===== src/rtl/reg_file_wb_sink.sv =====
// Architectural register file fed by writeback, two bypassed read ports,
// and a halt-triggered serial register dump with valid/ready handshake.
module reg_file_wb_sink #(
  parameter int DATA_W   = 16,
  parameter int ADDR_W   = 4,
  parameter int ZERO_REG = 1
) (
  input  logic              clk,
  input  logic              rst,
  input  logic [ADDR_W-1:0] p0_addr,
  input  logic [ADDR_W-1:0] p1_addr,
  output logic [DATA_W-1:0] p0,
  output logic [DATA_W-1:0] p1,
  input  logic              RegWrite,
  input  logic [ADDR_W-1:0] write_addr,
  input  logic [DATA_W-1:0] RegData,
  input  logic              hlt,
  output logic              dump_valid,
  input  logic              dump_ready,
  output logic [ADDR_W-1:0] dump_addr,
  output logic [DATA_W-1:0] dump_data,
  output logic              dump_done
);

  localparam int NREGS = 1 << ADDR_W;
  localparam logic [ADDR_W-1:0] LAST = ADDR_W'(NREGS - 1);

  localparam logic [1:0] IDLE = 2'd0;
  localparam logic [1:0] DUMP = 2'd1;
  localparam logic [1:0] DONE = 2'd2;

  logic [DATA_W-1:0] regs [NREGS];
  logic [1:0]        state;
  logic [ADDR_W-1:0] idx;
  logic              we;

  assign we = RegWrite &&
              !((ZERO_REG != 0) && (write_addr == '0));

  // Same-cycle writes are forwarded so decode never sees stale data.
  function automatic logic [DATA_W-1:0] rd(
    input logic [ADDR_W-1:0] a
  );
    if ((ZERO_REG != 0) && (a == '0))
      return '0;
    else if (RegWrite && (write_addr == a))
      return RegData;
    else
      return regs[a];
  endfunction

  always_comb begin
    p0 = rd(p0_addr);
    p1 = rd(p1_addr);
  end

  always_comb begin
    dump_valid = (state == DUMP);
    dump_done  = (state == DONE);
    dump_addr  = idx;
    dump_data  = '0;
    if (state == DUMP)
      dump_data = rd(idx);
  end

  always_ff @(posedge clk) begin
    if (rst) begin
      for (int i = 0; i < NREGS; i++)
        regs[i] <= '0;
    end else if (we) begin
      regs[write_addr] <= RegData;
    end
  end

  // Dump ends on the compare against the last index, never on wrap.
  always_ff @(posedge clk) begin
    if (rst) begin
      state <= IDLE;
      idx   <= '0;
    end else begin
      case (state)
        IDLE: begin
          if (hlt) begin
            state <= DUMP;
            idx   <= '0;
          end
        end
        DUMP: begin
          if (dump_ready) begin
            if (idx == LAST) begin
              state <= DONE;
              idx   <= '0;
            end else begin
              idx <= idx + 1'b1;
            end
          end
        end
        DONE: ;
        default: begin
          state <= IDLE;
          idx   <= '0;
        end
      endcase
    end
  end

endmodule


===== config.mk =====
export PLATFORM = asap7
export DESIGN_NAME = reg_file_wb_sink
export DESIGN_NICKNAME = d
export VERILOG_FILES = /design/src/rtl/reg_file_wb_sink.sv
export SDC_FILE = /design/constraint.sdc
export NUM_CORES = 1
export LEC_CHECK = 0
export ABC_AREA = 1
export BUFFER_PORTS_ARGS = -buffer_cell BUFx2_ASAP7_75t_R
export CAP_MARGIN = 5
export CELL_PAD_IN_SITES_DETAIL_PLACEMENT = 0
export CELL_PAD_IN_SITES_GLOBAL_PLACEMENT = 1
export CORE_AREA = 1 1 25.9 26.1
export CORNER = BC
export DETAILED_ROUTE_END_ITERATION = 8
export DIE_AREA = 0 0 26.9 27.1
export GPL_TIMING_DRIVEN = 1
export PLACE_DENSITY_LB_ADDON = 0.1
export SKIP_LAST_GASP = 1
export SLEW_MARGIN = 10
export SYNTH_ARGS = -nofsm -noshare
export SYNTH_HDL_FRONTEND = slang
export SYNTH_SLANG_ARGS = --single-unit
export TNS_END_PERCENT = 5

===== constraint.sdc =====
# times in ps, capacitances in fF
create_clock -name clk -period 180 [get_ports clk]
set_clock_uncertainty 15 [all_clocks]
set_input_delay 9 -clock clk [delete_from_list [all_inputs] [get_ports clk]]
set_output_delay 9 -clock clk [all_outputs]
set_load 1 [all_outputs]

==> results.tsv, run 1 <==
stage	metric	value	unit
synthesis	xor and xnor area share after synthesis	0.8025	%
power_and_ir_drop	PwrDens	17300	nW/µm²
placed_design	HPWL after DPL	7118	µm
timing	Final Critical Period	280.8	ps
timing	Rel. slew slack	66.79	%
routing	Wirelength per Cell	3.469	µm
worst_setup_path	crit-path most repeated cell	AOI21x1	
clock_network	Root Driver	BUFx8	
status	failing checks	setup timing	
finish	fin area	323.6	µm²
power_and_ir_drop	leakage power	198.4	nW
timing	Fin. Hold Viols	0	
synthesis	Area contributors post-synth	DFFHQNx1 (26%), AOI21x1 (24%), OAI21x1 (17%)	
synthesis	Synth area leader	DFFHQNx1	
synthesis	post-synthesis net count	2215	
power_and_ir_drop	sw frac	33.97	%
global_routing	vias in the first global route	20429	
run	maxcap violations	0	
routing	routed vias/inst	8.813	
synthesis	#FFs+latches synth	250	
synthesis	Adder-Cell Fraction of Synth Area	0	%
worst_setup_path	cell depth of the worst setup path	8	
worst_setup_path	WP data arrival	257	ps
worst_setup_path	critical path, cell by cell	INVx5, BUFx10, AOI21x1, OAI21x1, AOI21x1, OAI21x1, AOI21x1, BUFx2	
hold_path	Worst Hold Class	in -> reg	
timing	fin. max-slew vios	0	
finish	Nets	2488	
clock_network	H-tree levels	1	
finish	Area growth syn-to-layout	14.91	%
timing	Period Utilization, post-route	156.0	%
routing	M4 wire length	910	µm
clock_network	clock-pin slew on the worst setup and hold paths	14	ps
worst_setup_path	Required @ worst endpoint	156	ps
power_and_ir_drop	Int Power	3.695	mW
clock_network	Bufs on Longest Clock Path	3	
worst_setup_path	delay-heaviest family, CP	compound AO/OA/AOI/OAI gates	
synthesis	Yosys warnings	1	
clock_network	CTS tree	done	
timing	post-route setup TNS	-3133	ps
global_routing	first-pass GRT wire length	13190	µm
timing	Slew @ Worst Pin	106.3	ps
power_and_ir_drop	Reg power frac	39.2	%
power_and_ir_drop	Max VDD drop	6.796	mV
timing	FMAX	3561	MHz
global_routing	Global Route Usage Sum	14.93	%
die	Core Area	617.0	µm²
routing	Post-route DRC	0	
die	Rows	92	
worst_setup_path	crit path capture type	primary output	
worst_setup_path	worst flop-to-flop path startpoint	state[0]	
power_and_ir_drop	clock network power share	33.0	%
routing	Routed WL	9192	µm
placed_design	placed cell areas	308.9	µm²
routing	Initial DRT Pass Iterations	4	
timing	final setup fails	52	
synthesis	Gate Count Post-Synth	2182	
die	Top-Level Pins	87	
global_routing	grt ovf	0	
worst_setup_path	FF-to-FF path depth	8	
die	Starting Density	45.64	%
routing	total number of vias	23354	
power_and_ir_drop	Psw	1.901	mW
worst_setup_path	crit path kind	reg -> out	
die	die width	26.90	µm
finish	layout cell share with drive strength beyond 1	24.57	%
synthesis	compound-cell area share of the yosys netlist	53.50	%
synthesis	post-synthesis simple-gate area fraction	10.29	%
synthesis	Yosys cell types	31	
worst_setup_path	Worst setup endpoint	dump_data[1]	
timing	RSZ-0062 raised after global routing	yes	
placed_design	Post-Place Setup Slack	-22.41	ps
worst_setup_path	r2r setup slk	-7	ps
die	Die ar.	729.0	µm²
routing	Antenna Nets Post-Route	0	
global_routing	largest net degree at the start of global routing	33	
finish	Fill cells	3226	
placed_design	GPL Wtd Cong	0.6427	
worst_setup_path	Worst setup SP type	flip-flop	
routing	DRT iter0 DRCs	419	
timing	final setup margin	-100.8	ps
synthesis	post-synthesis sequential area ratio	25.89	%
worst_setup_path	slowest CP cell	DFFHQNx3	
synthesis	top_reg_cell synth	DFFHQNx1	
synthesis	Async SR Flop Fraction	0	%
clock_network	clock latency at the later pin of the worst-skew pair	67	ps
clock_network	CTS Sinks	250	
power_and_ir_drop	Comb pwr share	27.8	%
worst_setup_path	slowest cell delay on critical path	55	ps
worst_setup_path	Max FO, Critical Path	30	
routing	M3 WL	4670	µm
synthesis	Synth top area share	25.89	%
die	die span in y	27.10	µm
finish	Antenna diodes	0	
clock_network	number of buffers created by CTS	17	
clock_network	Post-CTS Setup Inserts	0	
synthesis	synthesized cell area	281.6	µm²
synthesis	Mean Syn Cell Area	0.1291	µm²
routing	wire length on M2	3443	µm
placed_design	Port Buf Inserts	86	
synthesis	largest family of logic cells by synthesized area	compound AO/OA/AOI/OAI gates	
status	outcome	finished, violations left	
worst_setup_path	Critical path buffers and inverters	3	
==> cell usage in the layout (no fill, tap or decap), drive strengths merged <==
cell / count
AO21: 36
AND3: 12
AOI211: 4
OAI21: 405
BUF: 496
AND2: 2
OAI22: 208
OR4: 2
NAND3: 29
AOI21: 570
OR2: 10
OA21: 27
NOR3: 8
NAND2: 103
CKINVDC: 2
DFFHQN: 250
XOR2: 8
OR5: 33
NOR2: 72
INV: 183
XNOR2: 6
==> power by group through the flow <==
stage,Sequential (mW),Clock (mW),Combinational (mW)
detailed placement,2.26,0,1.49
floorplan,2.26,0,1.09
finish,2.19,1.85,1.56
global placement,2.26,0,1.48
global route,2.19,1.92,1.60
CTS,2.19,1.86,1.54
==> Yosys cell counts, drive strengths merged (12+ instances only) <==
library cell and number:
AND3 12, AO21 36, AOI21 570, BUF 219
DFFHQN 250, INV 178, NAND2 103, NAND3 29
NOR2 72, OA21 27, OAI21 405, OAI22 208
OR5 33
==> metal layers <==
layer	track usage [%]	share of wire [%]	vias to the layer above
M3	31.93	51	1509
M5	2.136	1.8	0
M2	34.58	37	13411
M4	3.284	9.9	119
M6	0	0	0
M1	-	-	8315
M7	0	0	-
==> worst min-delay path, cell delays in order <==
cell and delay [ps]:
BUFx2 11, BUFx2 18, BUFx2 18, INVx1 13, BUFx3 20, OAI22x1 7
==> worst min-delay path by stage <==
stage / end / start / depth (start not counted)
finish: regs[5][13] / RegData[13] / 6
global route: regs[2][9] / RegData[9] / 7
CTS: regs[3][0] / write_addr[3] / 7
detailed placement: regs[10][9] / regs[10][9] / 1
global placement: regs[4][2] / regs[4][2] / 1
floorplan: flip-flop / rst / 2
==> timing repair <==
action / 4_1_cts / 5_1_grt
hold buffers: 92 / 0
endpoints found under the hold margin: 250 / 0
endpoints found under the setup margin: 55 / 56
pin swaps: 0 / 2
resized for setup: 8 / 7
==> layout make-up <==
cell class              instances  area (µm²)  share of cell area [%]
clock inverters                 7       1.166                  0.3605
well taps                     184       5.365                   1.658
multi-input cells            1535       182.4                   56.38
inverters                     178       8.179                   2.528
repair buffers                473       47.40                   14.65
clock buffers                  23       6.065                   1.874
flip-flops and latches        250       72.96                   22.55
==> through the flow <==
step	power (mW)	utilization, %	cells	hold slack, ps
2_1_floorplan	3.347	-	2182	2.973
3_3_place_gp	3.744	50.07	2528	19.12
3_5_place_dp	3.754	50.07	2528	19.32
4_1_cts	5.592	52.40	2650	0.1418
5_1_grt	5.717	52.44	2650	2.845
6_report	5.596	52.44	2650	5.891
==> sequential cells by signal (all words and copies together) (netlist names), named ones only <==
signal and count:
state 2, dump_addr 4, regs 240
==> cell families (layout without fill, tap and decap cells) <==
kind of cell | after synthesis | in the layout
AO/OA/AOI/OAI | 1250 | 1250
XOR/XNOR | 14 | 14
buffers and inverters | 397 | 681
flip-flops | 250 | 250
AND/OR/NAND/NOR | 271 | 271
Power figures use the tool's default switching activity.
==> inputs of run 2 (changes only) <==
--- a/config.mk
+++ b/config.mk
@@ -15,9 +15,9 @@
 export DETAILED_ROUTE_END_ITERATION = 8
 export DIE_AREA = 0 0 26.9 27.1
 export GPL_TIMING_DRIVEN = 1
+export MAX_ROUTING_LAYER = M5
 export PLACE_DENSITY_LB_ADDON = 0.1
 export SKIP_LAST_GASP = 1
-export SLEW_MARGIN = 10
 export SYNTH_ARGS = -nofsm -noshare
 export SYNTH_HDL_FRONTEND = slang
 export SYNTH_SLANG_ARGS = --single-unit
==> run 2 against run 1 <==
Compared with the run above:
- the flow still finishes with violations (setup timing)
- largest power group unchanged
- clock power is 4% lower
- wire length increased by 0.85%
- cell area decreased by 0.13%
- sequential power hardly changed
- worst setup slack lost 8.9 ps
- via count is 0.64% higher
- highest routed layer unchanged
- cell count shrank 0.38%
- sequential cell count stayed put
==> results.tsv, run 2 (synthesized netlist as in run 1, its figures left out) <==
stage	metric	value	unit	change
finish	Largest register FFs	240		unchanged
run	maxcap violations	0		unchanged
global_routing	vias in the first global route	20507		was 20429
worst_setup_path	Worst setup SP type	flip-flop		unchanged
routing	DRT iter0 DRCs	333		was 419
worst_setup_path	Max FO, Critical Path	25		was 30
timing	Slew @ Worst Pin	99.08	ps	was 106.3 ps
hold_path	Worst Hold Class	in -> reg		unchanged
die	die span in y	27.10	µm	unchanged
clock_network	clock latency at the later pin of the worst-skew pair	68	ps	was 67 ps
timing	post-route setup TNS	-3198	ps	was -3133 ps
finish	Area growth syn-to-layout	14.76	%	was 14.91%
die	Top-Level Pins	87		unchanged
timing	Rel. slew slack	69.04	%	was 66.79%
power_and_ir_drop	leakage power	198.1	nW	was 198.4 nW
finish	Antenna diodes	0		unchanged
routing	Initial DRT Pass Iterations	4		unchanged
finish	Nets	2479		was 2488
timing	FMAX	3452	MHz	was 3561 MHz
clock_network	CTS Sinks	250		unchanged
placed_design	Port Buf Inserts	86		unchanged
finish	Top reg by flops	regs		unchanged
die	Starting Density	45.64	%	unchanged
finish	layout cell share with drive strength beyond 1	24.27	%	was 24.57%
global_routing	first-pass GRT wire length	13350	µm	was 13190 µm
timing	fin. max-slew vios	0		unchanged
timing	Final Critical Period	289.7	ps	was 280.8 ps
finish	commonest non-fill, non-tap cell in the layout	AOI21x1		unchanged
routing	Wirelength per Cell	3.511	µm	was 3.469 µm
status	outcome	finished, violations left		unchanged
worst_setup_path	crit path capture type	primary output		unchanged
clock_network	H-tree levels	1		unchanged
timing	worst hold slack	3.829	ps	was 5.891 ps
status	failing checks	setup timing		unchanged
timing	Fin. Hold Viols	0		unchanged
finish	commonest non-fill, non-tap cells in the layout	AOI21x1 (570), OAI21x1 (405), DFFHQNx1 (247)		unchanged
power_and_ir_drop	PwrDens	17160	nW/µm²	was 17300 nW/µm²
routing	Post-route DRC	0		unchanged
routing	Routed WL	9270	µm	was 9192 µm
worst_setup_path	crit path kind	reg -> out		unchanged
die	Die ar.	729.0	µm²	unchanged
clock_network	Root Driver	BUFx8		unchanged
clock_network	clock-pin slew on the worst setup and hold paths	17	ps	was 14 ps
global_routing	Global Route Usage Sum	19.65	%	was 14.93%
clock_network	CTS tree	done		unchanged
routing	Antenna Nets Post-Route	0		unchanged
power_and_ir_drop	Max VDD drop	7.721	mV	was 6.796 mV
die	Core Area	617.0	µm²	unchanged
worst_setup_path	Required @ worst endpoint	156	ps	about the same
timing	final setup fails	53		was 52
timing	final setup margin	-109.7	ps	was -100.8 ps
routing	total number of vias	23504		was 23354
routing	routed vias/inst	8.903		was 8.813
die	die width	26.90	µm	unchanged
die	Rows	92		unchanged
timing	Period Utilization, post-route	160.9	%	was 156.0%
global_routing	grt ovf	0		unchanged
placed_design	HPWL after DPL	7063	µm	was 7118 µm
global_routing	largest net degree at the start of global routing	34		was 33
timing	RSZ-0062 raised after global routing	yes		unchanged
clock_network	Bufs on Longest Clock Path	3		unchanged
clock_network	number of buffers created by CTS	17		unchanged
placed_design	GPL Wtd Cong	0.7010		was 0.6427
worst_setup_path	WP data arrival	266	ps	was 257 ps
[run 2: what timing repair did]
item,CTS,global route
hold endpoints to repair,249,0
pin swaps,1,5
gates resized for setup,7,11
hold buffers,89,0
setup buffers,0,5
setup endpoints to repair,55,56
cloned,0,1
[run 2: area by class of cell]
type                            instances  area (µm²)
Fill cell                            3272       293.9
Multi-Input combinational cell       1535       182.4
Sequential cell                       250       72.96
Timing Repair Buffer                  464       46.92
Inverter                              178       8.165
Clock buffer                           22       5.628
Tap cell                              184       5.365
Clock inverter                          7       1.677
[run 2: stage by stage]
| step | std cells | setup WS [ps] | area [µm²] | total power, mW | utilization (%) |
|---|---|---|---|---|---|
| finish | 2640 | -109.7 | 323.2 | 5.546 | 52.37 |
| CTS | 2634 | -95.78 | 321.8 | 5.507 | 52.15 |
| global route | 2640 | -112.0 | 323.2 | 5.656 | 52.37 |
| detailed placement | 2516 | -23.62 | 307.6 | 3.736 | 49.85 |
| global placement | 2516 | -28.35 | 307.6 | 3.727 | 49.85 |
| floorplan | 2182 | -5.379 | 282.4 | 3.347 | - |
[run 2: critical path: stages, from the launching register on]
cell and delay [ps]:
DFFHQNx3 53, INVx4 13, BUFx12f 18, AOI21x1 18, OAI21x1 13, AOI21x1 12, OAI21x1 13, AOI21x1 15
BUFx2 17
[run 2: routing by layer]
| layer | GRT usage (%) | vias up | wire length [µm] |
|---|---|---|---|
| M7 | - | - | 0 |
| M5 | 1.569 | 0 | 118 |
| M6 | - | 0 | 0 |
| M1 | - | 8297 | - |
| M3 | 32.08 | 1607 | 4688 |
| M2 | 35.72 | 13507 | 3441 |
| M4 | 3.452 | 93 | 1021 |
[run 2: power by group]
part,internal (mW),switching [mW],total (mW)
Combinational,0.587,0.984,1.57
Sequential,2.14,0.0476,2.19
Clock,0.904,0.878,1.78
Total,3.64,1.91,5.55
[run 2: final timing paths]
| kind | from | endpoint | slack, ps | cells past startpoint |
|---|---|---|---|---|
| setup reg to reg | state[0] | flip-flop | -7 | 8 |
| hold / removal | RegData[12] | regs[7][12] | 4 | 6 |
| hold reg to reg | regs[10][9] | regs[10][9] | 19 | 1 |
| setup / recovery | flip-flop | dump_data[13] | -110 | 8 |
==> inputs of run 3 (changes only) <==
--- a/config.mk
+++ b/config.mk
@@ -5,7 +5,6 @@
 export SDC_FILE = /design/constraint.sdc
 export NUM_CORES = 1
 export LEC_CHECK = 0
-export ABC_AREA = 1
 export BUFFER_PORTS_ARGS = -buffer_cell BUFx2_ASAP7_75t_R
 export CAP_MARGIN = 5
 export CELL_PAD_IN_SITES_DETAIL_PLACEMENT = 0
==> run 3 against run 2 <==
Compared with the run above:
- the run still ends with setup timing unresolved
- critical path type unchanged
- power rose by 0.84%
- via count rose by 14%
- critical endpoint is now dump_data[9]
- global-route usage rose by 2.7 points
==> results.tsv, run 3 <==
stage	metric	value	unit	change
status	outcome	finished, violations left		unchanged
status	failing checks	setup timing		unchanged
timing	Final Critical Period	321.5	ps	was 289.7 ps
power_and_ir_drop	PwrDens	17000	nW/µm²	was 17160 nW/µm²
hold_path	Hold Path Depth	5		was 6
timing	Fin. Hold Viols	0		unchanged
synthesis	compound-cell area share of the yosys netlist	42.74	%	was 53.50%
worst_setup_path	FF-to-FF path depth	6		was 8
routing	Routed WL	10900	µm	was 9270 µm
worst_setup_path	crit path capture type	primary output		unchanged
timing	final setup fails	55		was 53
synthesis	top_reg_cell synth	DFFHQNx1		unchanged
synthesis	Yosys cell types	33		was 31
global_routing	M3 Track Usage GR	35.69	%	was 32.08%
die	Core Area	617.0	µm²	unchanged
clock_network	H-tree levels	1		unchanged
synthesis	Adder-Cell Fraction of Synth Area	0	%	unchanged
clock_network	Bufs on Longest Clock Path	3		unchanged
finish	commonest non-fill, non-tap cell in the layout	BUFx3		was AOI21x1
hold_path	hold wc startpoint	write_addr[0]		was RegData[12]
die	die span in y	27.10	µm	unchanged
synthesis	xor and xnor area share after synthesis	0.6989	%	was 0.8025%
placed_design	GPL Wtd Cong	0.7143		was 0.7010
routing	total number of vias	26729		was 23504
timing	FMAX	3111	MHz	was 3452 MHz
worst_setup_path	cell depth of the worst setup path	7		was 8
synthesis	post-synthesis sequential area ratio	26.47	%	was 25.89%
synthesis	Synth area leader	DFFHQNx1		unchanged
synthesis	Mean Syn Cell Area	0.1160	µm²	was 0.1291 µm²
finish	Fill cells	3352		was 3272
run	maxcap violations	0		unchanged
global_routing	M4 Resource Use GR	4.396	%	was 3.452%
finish	Area growth syn-to-layout	19.49	%	was 14.76%
global_routing	grt ovf	0		unchanged
global_routing	M2 GRT Util	38.59	%	was 35.72%
clock_network	CTS Sinks	250		unchanged
synthesis	top-count cell post-synth	OA21x2		was AOI21x1
synthesis	largest family of logic cells by synthesized area	compound AO/OA/AOI/OAI gates		unchanged
synthesis	#FFs+latches synth	250		unchanged
global_routing	GRT busiest layer	M2		unchanged
routing	DRT iter0 DRCs	714		was 333
power_and_ir_drop	Max VDD drop	10.80	mV	was 7.721 mV
global_routing	vias in the first global route	22269		was 20507
die	Top-Level Pins	87		unchanged
worst_setup_path	Critical path buffers and inverters	3		unchanged
global_routing	largest net degree at the start of global routing	95		was 34
synthesis	most frequent cells after synthesis	OA21x2 (302), NAND2x1 (298), OA211x2 (297), DFFHQNx1 (250), INVx1 (237)		was AOI21x1 (570), OAI21x1 (405), DFFHQNx1 (250), OAI22x1 (208), BUFx2 (178)
timing	Slew @ Worst Pin	170.6	ps	was 99.08 ps
die	Starting Density	44.63	%	was 45.64%
worst_setup_path	slowest cell delay on critical path	61	ps	was 53 ps
timing	Period Utilization, post-route	178.6	%	was 160.9%
worst_setup_path	WP data arrival	297	ps	was 266 ps
worst_setup_path	worst flop-to-flop path startpoint	state[0]		unchanged
finish	Antenna diodes	0		unchanged
synthesis	Async SR Flop Fraction	0	%	unchanged
clock_network	clock-pin slew on the worst setup and hold paths	13	ps	was 17 ps
finish	Largest register FFs	240		unchanged
clock_network	clock latency at the later pin of the worst-skew pair	68	ps	about the same
routing	Wirelength per Cell	3.681	µm	was 3.511 µm
die	Rows	92		unchanged
clock_network	number of buffers created by CTS	17		unchanged
hold_path	Worst Hold Class	in -> reg		unchanged
routing	Antenna Nets Post-Route	0		unchanged
synthesis	Synth top area share	26.47	%	was 25.89%
synthesis	Gate Count Post-Synth	2373		was 2182
worst_setup_path	Worst setup SP type	flip-flop		unchanged
worst_setup_path	slowest CP cell	DFFHQNx3		unchanged
clock_network	CTS tree	done		unchanged
global_routing	first-pass GRT wire length	14960	µm	was 13350 µm
global_routing	Global Route Usage Sum	22.39	%	was 19.65%
worst_setup_path	r2r setup slk	0.6	ps	was -7 ps
routing	Initial DRT Pass Iterations	7		was 4
die	die width	26.90	µm	unchanged
die	Die ar.	729.0	µm²	unchanged
finish	layout cell share with drive strength beyond 1	50.05	%	was 24.27%
synthesis	post-synthesis simple-gate area fraction	17.76	%	was 10.29%
finish	Nets	2799		was 2479
worst_setup_path	critical path, cell by cell	BUFx6f, BUFx4f, OA211x2, OR4x1, OA211x2, OA21x2, BUFx2		was INVx4, BUFx12f, AOI21x1, OAI21x1, AOI21x1, OAI21x1, AOI21x1, BUFx2
finish	Top reg by flops	regs		unchanged
synthesis	Yosys warnings	1		unchanged
timing	Rel. slew slack	46.69	%	was 69.04%
routing	routed vias/inst	9.027		was 8.903
timing	RSZ-0062 raised after global routing	yes		unchanged
worst_setup_path	crit path kind	reg -> out		unchanged
synthesis	post-synthesis net count	2406		was 2215
power_and_ir_drop	Total Power	5.592	mW	was 5.546 mW
clock_network	Root Driver	BUFx8		unchanged
worst_setup_path	Required @ worst endpoint	156	ps	about the same
worst_setup_path	delay-heaviest family, CP	compound AO/OA/AOI/OAI gates		unchanged
timing	post-route setup TNS	-4805	ps	was -3198 ps
placed_design	Port Buf Inserts	86		unchanged
timing	final setup margin	-141.5	ps	was -109.7 ps
synthesis	Area contributors post-synth	DFFHQNx1 (26%), OA211x2 (13%), OA21x2 (11%)		was DFFHQNx1 (26%), AOI21x1 (24%), OAI21x1 (17%)
worst_setup_path	Max FO, Critical Path	11		was 25
power_and_ir_drop	leakage power	259.5	nW	was 198.1 nW
placed_design	HPWL after DPL	7766	µm	was 7063 µm
routing	Post-route DRC	0		unchanged
synthesis	synthesized cell area	275.4	µm²	was 281.6 µm²
worst_setup_path	crit-path most repeated cell	OA211x2		was AOI21x1
hold_path	WHS Endpoint	regs[7][10]		was regs[7][12]
timing	fin. max-slew vios	0		unchanged
finish	commonest non-fill, non-tap cells in the layout	BUFx3 (353), OA21x2 (302), NAND2x1 (298)		was AOI21x1 (570), OAI21x1 (405), DFFHQNx1 (247)
[run 3: cell types whose count changed after synthesis, moves of 33 or more]
cell / change
OR5x1: -33
OAI21x1: -300
AO21x1: +68
AO32x1: +123
BUFx3: +41
BUFx2: +37
OA211x2: +297
INVx1: +66
OR3x1: +102
OAI22x1: -208
NAND2x1: +221
OA21x2: +275
AO221x1: +48
AOI21x1: -568
[run 3: worst max path at each step]
stage	end	from	slack [ps]
5_1_grt	dump_data[8]	flip-flop	-148
6_report	dump_data[9]	flip-flop	-141
3_3_place_gp	dump_data[6]	flip-flop	-66
2_1_floorplan	dump_data[13]	flip-flop	-24
4_1_cts	dump_data[9]	flip-flop	-141
3_5_place_dp	dump_data[15]	flip-flop	-67
[run 3: report_power, final]
| part | internal, mW | switching [mW] | total (mW) |
|---|---|---|---|
| Clock | 1.10 | 0.891 | 1.99 |
| Combinational | 0.684 | 0.718 | 1.40 |
| Sequential | 2.16 | 0.0404 | 2.20 |
[run 3: repair_timing]
item,4_1_cts,5_1_grt
hold buffers,92,0
endpoints found under the setup margin,55,59
hold endpoints to repair,250,0
setup buffers,2,1
resized for setup,10,6
pin swaps,1,6
cloned,1,2
[run 3: per-stage QoR]
| stage | hold WS [ps] | setup WS [ps] | utilization [%] | cells | area (µm²) |
|---|---|---|---|---|---|
| global route | 1.250 | -148.3 | 53.32 | 2961 | 329.0 |
| detailed placement | 18.47 | -66.68 | 50.77 | 2833 | 313.3 |
| finish | 2.206 | -141.5 | 53.32 | 2961 | 329.0 |
| floorplan | 4.268 | -23.66 | - | 2373 | 276.0 |
| global placement | 18.73 | -65.74 | 50.77 | 2833 | 313.3 |
| CTS | 0.1604 | -141.0 | 53.21 | 2958 | 328.3 |
[run 3: layout make-up]
class	instances	area, µm²	area share (%)
Multi-Input combinational cell	1590	168.5	51.21
Clock buffer	26	6.896	2.096
Inverter	243	10.73	3.262
Tap cell	184	5.365	1.631
Clock inverter	4	0.7290	0.2216
Timing Repair Buffer	664	63.85	19.41
Sequential cell	250	72.94	22.17
[run 3: layer usage]
metal,share of wire [%],routed length [µm]
M5,4.4,478
M2,35,3771
M6,0,0
M3,48,5255
M7,0,0
M4,13,1394
[run 3: kinds of logic after synthesis]
kind of cell	count (synthesis)
AO/OA/AOI/OAI	1029
XOR/XNOR	12
buffers and inverters	533
flip-flops	250
AND/OR/NAND/NOR	549
[run 3: worst reg2reg max path, delay by kind of cell (launching register included)]
family / cells / stage delay, ps
AOI/OAI and AO/OA: 1 / 24
DFF: 1 / 38
and+or+nand+nor: 4 / 75
buffers and inverters: 1 / 20
